### src/rtl/sap_pkg.sv
// Shared SAP-1 definitions: RAM geometry and the program-loader state/error types.
package sap_pkg;

  // RAM geometry shared by the RAM, the MAR and the loader.
  localparam int RAM_ADDR_W = 4;
  localparam int RAM_DEPTH  = 1 << RAM_ADDR_W;
  localparam int RAM_DATA_W = 8;

  typedef enum logic [2:0] {
    L_IDLE   = 3'd0,
    L_LOAD   = 3'd1,
    L_CHECK  = 3'd2,
    L_VERIFY = 3'd3,
    L_DONE   = 3'd4,
    L_ERROR  = 3'd5
  } LOADER_STATE_t;

  typedef enum logic [1:0] {
    ERR_NONE   = 2'd0,
    ERR_CKSUM  = 2'd1,
    ERR_VERIFY = 2'd2,
    ERR_ABORT  = 2'd3
  } LOADER_ERR_t;

  // States in which a load is in flight (start ignored, abort honoured).
  function automatic logic is_busy(LOADER_STATE_t s);
    return (s == L_LOAD) || (s == L_CHECK) || (s == L_VERIFY);
  endfunction

endpackage

### src/rtl/loader_sum.sv
// Modulo-2**W accumulator with clear and add-enable; clear has priority.
module loader_sum
  import sap_pkg::*;
#(
  parameter int W = RAM_DATA_W
) (
  input  logic         clk,
  input  logic         rst,
  input  logic         clr_i,
  input  logic         en_i,
  input  logic [W-1:0] data_i,
  output logic [W-1:0] sum_o
);

  logic [W-1:0] sum_q;
  logic [W-1:0] sum_d;

  // Next accumulator value: clear, add, or hold; the carry out is dropped.
  always_comb begin
    // NOTE: default first so that no branch leaves sum_d unassigned (no latch).
    sum_d = sum_q;
    if (clr_i) begin
      sum_d = '0;
    end else if (en_i) begin
      sum_d = sum_q + data_i;
    end
  end

  // Accumulator register with synchronous reset.
  always_ff @(posedge clk) begin
    // NOTE: non-blocking so every register here samples pre-edge values.
    if (rst) begin
      sum_q <= '0;
    end else begin
      sum_q <= sum_d;
    end
  end

  assign sum_o = sum_q;

endmodule

### src/rtl/sap1_loader.sv
// SAP-1 program loader: streams DEPTH bytes plus a checksum into the CPU RAM,
// reads the RAM back to verify it, and holds the CPU in clear until it passes.
module sap1_loader
  import sap_pkg::*;
#(
  parameter int DEPTH  = RAM_DEPTH,   // must equal 2**ADDR_W
  parameter int ADDR_W = RAM_ADDR_W,
  parameter int DATA_W = RAM_DATA_W
) (
  input  logic              clk,
  input  logic              rst,
  input  logic              start,
  input  logic              abort,
  input  logic              in_valid,
  input  logic [DATA_W-1:0] in_data,
  output logic              in_ready,
  output logic              ram_we,
  output logic [ADDR_W-1:0] ram_wr_addr,
  output logic [DATA_W-1:0] ram_wr_data,
  output logic [ADDR_W-1:0] ram_rd_addr,
  input  logic [DATA_W-1:0] ram_rd_data,
  output logic              cpu_hold,
  output logic              busy,
  output logic              done,
  output logic [1:0]        err_code
);

  localparam int                VCNT_W    = ADDR_W + 1;
  localparam logic [ADDR_W-1:0] LAST_ADDR = ADDR_W'(DEPTH - 1);
  // VERIFY issues reads on counts 0..DEPTH-1 and decides on count DEPTH.
  localparam logic [VCNT_W-1:0] VCNT_LAST = VCNT_W'(DEPTH);

  LOADER_STATE_t     state_q, state_d;
  LOADER_ERR_t       err_q, err_d;
  logic [ADDR_W-1:0] wr_ptr_q, wr_ptr_d;
  logic [VCNT_W-1:0] vcnt_q, vcnt_d;
  logic [DATA_W-1:0] cksum_q, cksum_d;
  logic              ram_we_q, ram_we_d;
  logic [ADDR_W-1:0] wr_addr_q, wr_addr_d;
  logic [DATA_W-1:0] wr_data_q, wr_data_d;

  logic              sum_clr, sum_en, vsum_clr, vsum_en;
  logic [DATA_W-1:0] sum_q, vsum_q;
  logic [DATA_W-1:0] ck_total, vsum_total;
  logic              accept;

  // Running sum of program bytes as they are accepted.
  loader_sum #(.W(DATA_W)) u_sum (
    .clk    (clk),
    .rst    (rst),
    .clr_i  (sum_clr),
    .en_i   (sum_en),
    .data_i (in_data),
    .sum_o  (sum_q)
  );

  // Sum of the bytes read back from RAM during VERIFY.
  loader_sum #(.W(DATA_W)) u_vsum (
    .clk    (clk),
    .rst    (rst),
    .clr_i  (vsum_clr),
    .en_i   (vsum_en),
    .data_i (ram_rd_data),
    .sum_o  (vsum_q)
  );

  assign in_ready = (state_q == L_LOAD) || (state_q == L_CHECK);
  // Abort wins over a same-cycle byte: that byte is neither written nor summed.
  assign accept     = in_valid && in_ready && !abort;
  assign ck_total   = sum_q + in_data;
  // Includes the final readback byte, which arrives on the deciding cycle.
  assign vsum_total = vsum_q + ram_rd_data + cksum_q;

  // Next-state and datapath control for the load / check / verify sequence.
  always_comb begin
    state_d   = state_q;
    err_d     = err_q;
    wr_ptr_d  = wr_ptr_q;
    vcnt_d    = vcnt_q;
    cksum_d   = cksum_q;
    ram_we_d  = 1'b0;
    wr_addr_d = wr_addr_q;
    wr_data_d = wr_data_q;
    sum_clr   = 1'b0;
    sum_en    = 1'b0;
    vsum_clr  = 1'b0;
    vsum_en   = 1'b0;

    unique case (state_q)
      L_IDLE, L_DONE, L_ERROR: begin
        if (start) begin
          state_d  = L_LOAD;
          err_d    = ERR_NONE;
          wr_ptr_d = '0;
          sum_clr  = 1'b1;
        end
      end

      L_LOAD: begin
        if (abort) begin
          state_d = L_ERROR;
          err_d   = ERR_ABORT;
        end else if (accept) begin
          ram_we_d  = 1'b1;
          wr_addr_d = wr_ptr_q;
          wr_data_d = in_data;
          sum_en    = 1'b1;
          wr_ptr_d  = wr_ptr_q + 1'b1;
          if (wr_ptr_q == LAST_ADDR) begin
            state_d = L_CHECK;
          end
        end
      end

      L_CHECK: begin
        if (abort) begin
          state_d = L_ERROR;
          err_d   = ERR_ABORT;
        end else if (accept) begin
          if (ck_total == '0) begin
            state_d  = L_VERIFY;
            cksum_d  = in_data;
            vcnt_d   = '0;
            vsum_clr = 1'b1;
          end else begin
            state_d = L_ERROR;
            err_d   = ERR_CKSUM;
          end
        end
      end

      L_VERIFY: begin
        if (abort) begin
          state_d = L_ERROR;
          err_d   = ERR_ABORT;
          vcnt_d  = '0;
        end else begin
          // Read data trails its address by one cycle, so count 0 adds nothing.
          vsum_en = (vcnt_q != '0);
          vcnt_d  = vcnt_q + 1'b1;
          if (vcnt_q == VCNT_LAST) begin
            vcnt_d = '0;
            if (vsum_total == '0) begin
              state_d = L_DONE;
            end else begin
              state_d = L_ERROR;
              err_d   = ERR_VERIFY;
            end
          end
        end
      end

      default: begin
        state_d = L_IDLE;
      end
    endcase
  end

  // State and datapath registers; reset abandons any load and cancels writes.
  always_ff @(posedge clk) begin
    if (rst) begin
      state_q   <= L_IDLE;
      err_q     <= ERR_NONE;
      wr_ptr_q  <= '0;
      vcnt_q    <= '0;
      cksum_q   <= '0;
      ram_we_q  <= 1'b0;
      wr_addr_q <= '0;
      wr_data_q <= '0;
    end else begin
      state_q   <= state_d;
      err_q     <= err_d;
      wr_ptr_q  <= wr_ptr_d;
      vcnt_q    <= vcnt_d;
      cksum_q   <= cksum_d;
      ram_we_q  <= ram_we_d;
      wr_addr_q <= wr_addr_d;
      wr_data_q <= wr_data_d;
    end
  end

  assign ram_we      = ram_we_q;
  assign ram_wr_addr = wr_addr_q;
  assign ram_wr_data = wr_data_q;
  assign ram_rd_addr = vcnt_q[ADDR_W-1:0];
  assign busy        = is_busy(state_q);
  assign cpu_hold    = busy || (state_q == L_ERROR);
  assign done        = (state_q == L_DONE);
  assign err_code    = (state_q == L_ERROR) ? err_q : ERR_NONE;

endmodule

### config.mk
export PLATFORM = asap7
export DESIGN_NAME = sap1_loader
export DESIGN_NICKNAME = d
export VERILOG_FILES = /design/src/rtl/sap_pkg.sv /design/src/rtl/loader_sum.sv /design/src/rtl/sap1_loader.sv
export SDC_FILE = /design/constraint.sdc
export NUM_CORES = 1
export LEC_CHECK = 0
export BUFFER_PORTS_ARGS = -buffer_cell BUFx4_ASAP7_75t_R
export CORE_ASPECT_RATIO = 0.7
export CORE_MARGIN = 1
export CORE_UTILIZATION = 35
export CORNER = BC
export DETAILED_ROUTE_END_ITERATION = 6
export SLEW_MARGIN = 25
export SYNTH_ARGS = -nofsm -noshare
export SYNTH_HDL_FRONTEND = slang
export SYNTH_SLANG_ARGS = --single-unit
### constraint.sdc
# times in ps, capacitances in fF
create_clock -name clk -period 720 [get_ports clk]
set_input_delay 144 -clock clk [delete_from_list [all_inputs] [get_ports clk]]
set_output_delay 144 -clock clk [all_outputs]
set_load 1 [all_outputs]
==> results of run 1 <==
==> kinds of logic after synthesis <==
group	synth area share [%]
buffers and inverters	8.759
xor gates and xnor gates	11.17
adders and majority gates	4.444
DFF	26.20
and+or+nand+nor	25.94
AOI/OAI and AO/OA	23.48
==> per-layer routing <==
layer | global-route usage [%] | up-vias | part of all wire (%)
M7 | 0 | - | 0
M6 | 0 | 0 | 0
M5 | 1.269 | 0 | 2.0
M4 | 2.097 | 25 | 8.2
M3 | 10.52 | 179 | 42
M2 | 17.09 | 2250 | 48
M1 | - | 1611 | -
==> power groups by stage <==
stage | Combinational [uW] | Sequential, uW | Clock, uW
6_report | 151 | 140 | 67.3
2_1_floorplan | 130 | 136 | 0
3_3_place_gp | 149 | 145 | 0
4_1_cts | 151 | 140 | 69.0
5_1_grt | 157 | 142 | 72.0
3_5_place_dp | 150 | 145 | 0
==> state kept, by name (all words and copies together), names as in the netlist <==
register and flops:
ram_wr_data 8, err_q 2, u_vsum.sum_o 8, cksum_q 8
state_q 3, vcnt_q 5, wr_ptr_q 4, ram_we 1
ram_wr_addr 4, u_sum.sum_o 8
==> metrics by stage <==
stage | cell area, um2 | std cells
floorplan | 56.76 | 456
global placement | 61.37 | 554
detailed placement | 61.37 | 554
CTS | 62.30 | 562
global route | 62.30 | 562
finish | 62.30 | 562
==> worst paths after layout <==
kind	start	slack [ps]	to	cells after the start
setup reg to reg	u_vsum.sum_o[0]$_SDFFE_PP0P_	276	err_q[1]$_SDFFE_PP0P_	15
setup / recovery	ram_rd_data[0]	225	err_q[1]$_SDFFE_PP0P_	15
hold reg to reg	ram_wr_addr[2]$_SDFFE_PP0P_	52	ram_wr_addr[2]$_SDFFE_PP0P_	2
hold / removal	ram_wr_addr[2]$_SDFFE_PP0P_	52	ram_wr_addr[2]$_SDFFE_PP0P_	2
==> layout by cell type, fill, tap and decap left out, types with 6 or more instances in the layout <==
| cell type | n |
|---|---|
| DFFHQNx1 | 51 |
| OR3x1 | 10 |
| INVx1 | 55 |
| OA21x2 | 15 |
| NAND2x1 | 39 |
| AO21x1 | 18 |
| OR5x1 | 6 |
| BUFx4 | 48 |
| MAJx2 | 13 |
| OR2x2 | 21 |
| AND2x2 | 14 |
| AO22x1 | 6 |
| OA211x2 | 39 |
| OAI21x1 | 6 |
| AOI21x1 | 8 |
| NOR2x1 | 15 |
| XOR2x2 | 9 |
| INVx2 | 6 |
| AND3x1 | 23 |
| XNOR2x2 | 24 |
==> worst max-delay path: stages <==
cell	delay, ps
BUFx4	17
AND2x2	17
FAx1	63
MAJx2	38
FAx1	32
INVx1	18
NAND2x1	13
AND5x1	35
NOR3x1	14
MAJx2	25
OA211x2	31
OAI22x1	12
AND5x1	32
OA211x2	21
AO31x2	17
==> final cells by class <==
type	instances	share of cell area (%)
flip-flops and latches	51	23.87
multi-input cells	319	59.26
repair buffers	43	7.044
clock inverters	1	0.1170
well taps	78	3.651
clock buffers	7	1.381
inverters	63	4.681
==> results.cfg, run 1 <==
[run_status]
status = finished clean

[routing]
avgRoutedWirePerCell_um = 2.014
drt-initial-drc-count = 67
wl_m3_um = 472
wirelength_mm = 1.132
wl_m4_um = 93
vias = 4065
drcViolationCount = 0
drt-m2-wl_um = 543
ant_nets = 0
viasPerCell = 7.233
first_pass_iters = 2

[clock_network]
cts-root-buf = BUFx4
htreeDepth = 2
clk_latency_ps = 45
cts_hold_buf = 0
clk_pin_slew_ps = 22
cts_sinks = 51
post-cts-setup-buffer-count = 0
cts-resized-gates = 0
cts_tree = built
clockBufferDepth = 2
numCtsBuffers = 5

[grt]
grt_pass1_vias = 3711
grt_max_degree = 34
grt_pass1_wl_mm = 1.817
gr-total-overflow = 0
grt_util_all_layers_pct = 6.293

[sta]
slew_headroom_pct = 35.91
worst_pin_slew_ps = 205.1
fin_crit_sh_pct = 68.74
finClkSkew_ps = 3.636
fmax_mhz = 2020
finalSetupViolCount = 0
period_needed_ps = 494.9
rsz0062_at_grt = no
hold_ws_ps = 52.14
setup_slack_ps = 225.1
fin_tns_setup_ps = 0
hold_violations = 0
slew_violations = 0

[power]
clkPwrFrac_pct = 18.8
p_seq_share_pct = 39.2
irDropWorstVdd_v = 0.002637
p_leak_uw = 0.04335
p_switching_uw = 121.7
p_comb_share_pct = 42.1
p_per_area_nw_per_um2 = 5756
sw_frac_of_total_pct = 33.93
p_int_uw = 236.9
power_uw = 358.6

[synthesis]
ys.flop_type = DFFHQNx1
ys_types = 48
synthArstFlopShare_pct = 0
synth_area_um2 = 56.76
synth_largest_area_cell = DFFHQNx1
synth_commonest_cells = INVx1 (55), DFFHQNx1 (51), NAND2x1 (39), OA211x2 (39), XNOR2x2 (24)
synthTopCellsByArea = DFFHQNx1 (26%), OA211x2 (8.0%), XNOR2x2 (6.8%), NAND2x1 (6.0%), INVx1 (4.2%)
synth_cells = 456
ys_ff_latch = 51
postSynthAreaPerCell_um2 = 0.1245
synth.most_common_cell = INVx1
ys_seq_area_share_pct = 26.20
synth_top_area_share_pct = 26.20
synth_fp_nets = 481
yosys_warnings = 1

[floorplanning]
die_area_um2 = 217.9
die_w_um = 17.22
ios = 44
start_util_pct = 35.52
fp.dieH_um = 12.65
core-area_um2 = 159.8
fp-row-count = 39

[placement]
port_buffers = 43
dp_hpwl_um = 862.3
gp_congestion = 0.5657
post-place-ws_ps = 177.0

[finish]
n_fill_cell = 796
diodes = 0
nNetsFinal = 508
multi_input_area_um2 = 36.92
drive_gt1_share_pct = 43.18
area_growth_pct = 9.761
fin_util_pct = 38.99
regArea_um2 = 14.87

[worst_hold_path]
min_path_type = reg2reg

[worst_setup_path]
cp.arrival_ps = 532
required_ps = 757
path_max_fanout = 5
endpoint_kind = register
path_class = in2reg
critPathLaunchType = primary input

[flow_run]
cap_viol_max_count = 0
(Power assumes the default switching activity.)
==> run 2: changes to the inputs <==
- clock period: 720 -> 450 ps (I/O delays scaled with it)
==> run 2 against run 1 <==
Worst hold slack better by 0.13 ps. Final area up 1.1%. Clock skew rose by 0.94 ps. Critical endpoint is now err_q[0]$_SDFFE_PP0P_. Clock power up 60%. Highest routed layer unchanged. Largest power group unchanged. Core utilization is 0.44 points higher.
==> results.cfg, run 2 (synthesis results as in run 1) <==
[routing]
vias = 4077
drcViolationCount = 0
drt-initial-drc-count = 79
first_pass_iters = 3
ant_nets = 0
wirelength_mm = 1.112
avgRoutedWirePerCell_um = 1.951
viasPerCell = 7.153

[clock_network]
cts-root-buf = BUFx4
cts_sinks = 51
htreeDepth = 2
clockBufferDepth = 2
cts_hold_buf = 0
post-cts-setup-buffer-count = 0
clk_pin_slew_ps = 24
clk_latency_ps = 46
cts-resized-gates = 0
numCtsBuffers = 5
cts_tree = built

[sta]
hold_violations = 0
slew_headroom_pct = 62.95
finalSetupViolCount = 0
finClkSkew_ps = 4.577
fin_crit_sh_pct = 88.91
setup_slack_ps = 49.89
fmax_mhz = 2499
worst_pin_slew_ps = 118.6
rsz0062_at_grt = no
period_needed_ps = 400.1
fin_tns_setup_ps = 0
slew_violations = 0

[power]
p_per_area_nw_per_um2 = 9099
p_leak_uw = 0.04422
power_uw = 573.2
irDropWorstVdd_v = 0.003694

[grt]
grt_util_all_layers_pct = 6.189
grt_max_degree = 28
grt_pass1_vias = 3715
gr-total-overflow = 0
grt_pass1_wl_mm = 1.806

[finish]
nNetsFinal = 516
final_common_cell = INVx1
stdcell_area_um2 = 63.00
layout_common_cells = INVx1 (55), DFFHQNx1 (51), BUFx4 (48)
drive_gt1_share_pct = 44.11
area_growth_pct = 10.99
diodes = 0

[floorplanning]
start_util_pct = 35.52
die_w_um = 17.22
fp-row-count = 39
ios = 44
die_area_um2 = 217.9
fp.dieH_um = 12.65
core-area_um2 = 159.8

[worst_setup_path]
worst_path_largest_cell_delay_ps = 49
critPathLaunchType = register
cp_top_family = XOR/XNOR gates
path_max_fanout = 4
r2r-start = u_vsum.sum_o[0]$_SDFFE_PP0P_
required_ps = 488
endpoint_kind = register
r2r_end = err_q[0]$_SDFFE_PP0P_
r2r_slack_ps = 50
cp.arrival_ps = 438
path_class = reg2reg
cp_slowest_cell = DFFHQNx1
critPathLaunch = u_vsum.sum_o[0]$_SDFFE_PP0P_
crit_buf_inv = 2
endpoint = err_q[0]$_SDFFE_PP0P_
cp_cell_sequence = INVx1 -> AND2x2 -> FAx1 -> XNOR2x2 -> XNOR2x2 -> FAx1 -> BUFx3 -> FAx1 -> XOR2x2 -> XNOR2x2 -> AND5x1 -> OA21x2 -> AND5x1 -> OA211x2 -> AO31x2
crit_cells = 15
r2r_cells = 15

[flow_run]
cap_viol_max_count = 0

[placement]
dp_hpwl_um = 858.5
gp_congestion = 0.5619
placed_area_um2 = 62.07
port_buffers = 43
post-place-ws_ps = 2.940

[run_status]
status = finished clean

[worst_hold_path]
min_path_type = reg2reg
[run 2: final cells by class]
class,instances,area (um2)
clock buffers,7,0.8602
clock inverters,1,0.07290
fillers,752,96.78
inverters,63,2.916
multi-input cells,319,36.92
flip-flops and latches,51,14.87
well taps,78,2.274
repair buffers,51,5.088
[run 2: worst min path at each step]
stage	startpoint	end	slack, ps	cells past startpoint
finish	ram_wr_addr[3]$_SDFFE_PP0P_	ram_wr_addr[3]$_SDFFE_PP0P_	52	2
global route	ram_wr_addr[3]$_SDFFE_PP0P_	ram_wr_addr[3]$_SDFFE_PP0P_	54	2
CTS	ram_wr_addr[3]$_SDFFE_PP0P_	ram_wr_addr[3]$_SDFFE_PP0P_	52	2
detailed placement	ram_wr_addr[3]$_SDFFE_PP0P_	ram_wr_addr[3]$_SDFFE_PP0P_	51	2
global placement	vcnt_q[2]$_SDFFE_PP0P_	vcnt_q[2]$_SDFFE_PP0P_	51	2
floorplan	vcnt_q[2]$_SDFFE_PP0P_	vcnt_q[2]$_SDFFE_PP0P_	50	2
[run 2: metal layers]
| layer | global-route usage [%] | routed length, um |
|---|---|---|
| M2 | 17.00 | 529 |
| M6 | 0 | 0 |
| M4 | 2.097 | 89 |
| M3 | 10.14 | 469 |
| M5 | 1.269 | 24 |
| M7 | 0 | 0 |
[run 2: tightest hold or removal path, cell delays in order (launching register included)]
cell and delay [ps]:
DFFHQNx1 37, INVx1 7, OA211x2 22
[run 2: where the power goes]
group / switching (uW) / internal [uW] / total (uW)
clock: 59.9 / 48.5 / 108
sequential: 22.8 / 202 / 225
combinational: 112 / 127 / 240
total: 195 / 378 / 573
[run 2: stage by stage]
| stage | utilization [%] | cells | hold slack [ps] |
|---|---|---|---|
| 6_report | 39.43 | 570 | 52.27 |
| 5_1_grt | 39.43 | 570 | 53.68 |
| 4_1_cts | 39.43 | 570 | 52.21 |
| 3_5_place_dp | 38.84 | 562 | 51.42 |
| 3_3_place_gp | 38.84 | 562 | 51.45 |
| 2_1_floorplan | - | 456 | 49.62 |
==> run 3: changes to the inputs <==
- CELL_PAD_IN_SITES_DETAIL_PLACEMENT: default -> 1
- CELL_PAD_IN_SITES_GLOBAL_PLACEMENT: default -> 2
- CORE_ASPECT_RATIO: 0.7 -> default
- PLACE_DENSITY_LB_ADDON: default -> 0.1
==> run 3 against run 2 <==
Setup slack got worse by 3.1 ps. Non-clock buffer count did not move. Global-route usage rose by 0.79 points. Critical path depth rose by 1. Core utilization rose by 0.76 points. Register-to-register slack got worse by 3 ps. Flip-flop and latch count did not move. Die area fell by 0.37%. Final cell count rose by 2.3%. Fmax fell by 0.77%. Critical path type unchanged.
==> results.cfg, run 3 (synthesis results as in run 1) <==
[power]
power_uw = 568.6
p_comb_share_pct = 42.1
p_int_uw = 377.1
p_seq_share_pct = 39.6
irDropWorstVdd_v = 0.001825
clkPwrFrac_pct = 18.4
sw_frac_of_total_pct = 33.67
p_per_area_nw_per_um2 = 8977
p_leak_uw = 0.04417
p_switching_uw = 191.4

[clock_network]
cts-root-buf = BUFx4
cts-resized-gates = 0
cts_tree = built
clk_pin_slew_ps = 23
clk_latency_ps = 46
htreeDepth = 2
post-cts-setup-buffer-count = 0
clockBufferDepth = 2
numCtsBuffers = 5
cts_sinks = 51
cts_hold_buf = 0

[worst_setup_path]
worst_path_largest_cell_delay_ps = 49
r2r_end = err_q[0]$_SDFFE_PP0P_
path_max_fanout = 4
r2r_cells = 16
cp_top_family = simple AND/OR/NAND/NOR gates
endpoint_kind = register
critPathLaunch = u_vsum.sum_o[0]$_SDFFE_PP0P_
cp.arrival_ps = 441
cp_cell_sequence = INVx1 -> AND2x2 -> FAx1 -> XNOR2x2 -> XNOR2x2 -> FAx1 -> INVx1 -> NAND2x1 -> AND5x1 -> NOR3x1 -> MAJx2 -> OA211x2 -> OAI22x1 -> AND5x1 -> OA211x2 -> AO31x2
critPathLaunchType = register
path_class = reg2reg
r2r-start = u_vsum.sum_o[0]$_SDFFE_PP0P_
cp_slowest_cell = DFFHQNx1
required_ps = 488
r2r_slack_ps = 47
crit_buf_inv = 2

[finish]
layout_common_cells = INVx1 (55), DFFHQNx1 (51), BUFx4 (48)
stdcell_area_um2 = 63.34
final_common_cell = INVx1
nNetsFinal = 516
n_fill_cell = 980
diodes = 0
area_growth_pct = 11.58
drive_gt1_share_pct = 43.99

[grt]
grt_util_all_layers_pct = 6.975
grt_pass1_wl_mm = 1.916
grt_pass1_vias = 4038
gr-total-overflow = 0
grt_max_degree = 28

[routing]
wirelength_mm = 1.192
viasPerCell = 6.856
ant_nets = 0
first_pass_iters = 4
drt-initial-drc-count = 69
vias = 3997
drcViolationCount = 0
avgRoutedWirePerCell_um = 2.045

[sta]
fin_crit_sh_pct = 89.60
hold_ws_ps = 51.74
setup_slack_ps = 46.78
finClkSkew_ps = 3.372
period_needed_ps = 403.2
worst_pin_slew_ps = 124.8
finalSetupViolCount = 0
hold_violations = 0
fmax_mhz = 2480
rsz0062_at_grt = no
slew_headroom_pct = 61.01
slew_violations = 0

[floorplanning]
fp.dieH_um = 14.73
die_w_um = 14.73
start_util_pct = 36.01
die_area_um2 = 217.1
fp-row-count = 46
ios = 44
core-area_um2 = 157.6

[worst_hold_path]
worstHoldStart = ram_wr_addr[1]$_SDFFE_PP0P_
hold_depth = 2
worstHoldEndpoint = ram_wr_addr[1]$_SDFFE_PP0P_
min_path_type = reg2reg

[placement]
post-place-ws_ps = -1.162
dp_hpwl_um = 920.4
port_buffers = 43
placed_area_um2 = 62.48
gp_congestion = 0.5371

[flow_run]
cap_viol_max_count = 0

[run_status]
status = finished clean
## run 3: cell types whose count changed in the layout (fill, tap and decap cells not counted), sizes merged
cell / before / now
INV: 64 / 63
## run 3: through the flow
step                      utilization [%]  instances  TNS [ps]
final                               40.18        583         0
after global routing                40.18        583         0
after CTS                           40.18        583         0
after detailed placement            39.64        576    -2.084
after global placement              39.64        576         0
after floorplan                         -        456         0
## run 3: layout make-up
| type | instances | area, um2 | share of cell area (%) |
|---|---|---|---|
| sequential | 51 | 14.87 | 23.48 |
| multi-input combinational | 319 | 36.92 | 58.29 |
| tap | 92 | 2.683 | 4.236 |
| inverter | 63 | 2.916 | 4.604 |
| clock buffer | 7 | 0.8602 | 1.358 |
| timing repair buffer | 51 | 5.088 | 8.034 |
## run 3: power groups by stage
stage / combinational, uW / clock (uW) / sequential [uW]
2_1_floorplan: 208 / 0 / 218
3_3_place_gp: 240 / 0 / 233
3_5_place_dp: 241 / 0 / 233
4_1_cts: 242 / 107 / 225
5_1_grt: 252 / 113 / 227
6_report: 239 / 104 / 225
## run 3: routing by layer
layer	up-vias	track usage [%]	routed length (um)
M6	0	0	0
M7	-	0	0
M4	35	2.131	58
M3	97	14.29	583
M1	1625	-	-
M2	2240	15.46	514
M5	0	1.950	35
## run 3: how the worst max path moves through the flow
stage	slack, ps	cells after the start	to
floorplan	0.8	14	err_q[0]$_SDFFE_PP0P_
global placement	6	16	err_q[0]$_SDFFE_PP0P_
detailed placement	-1	15	err_q[0]$_SDFFE_PP0P_
CTS	44	15	err_q[0]$_SDFFE_PP0P_
global route	32	16	err_q[0]$_SDFFE_PP0P_
finish	47	16	err_q[0]$_SDFFE_PP0P_
## run 3: tightest hold or removal path, cell delays in order (launching register included)
cell and delay, ps:
DFFHQNx1 37, INVx1 7, OA211x2 21
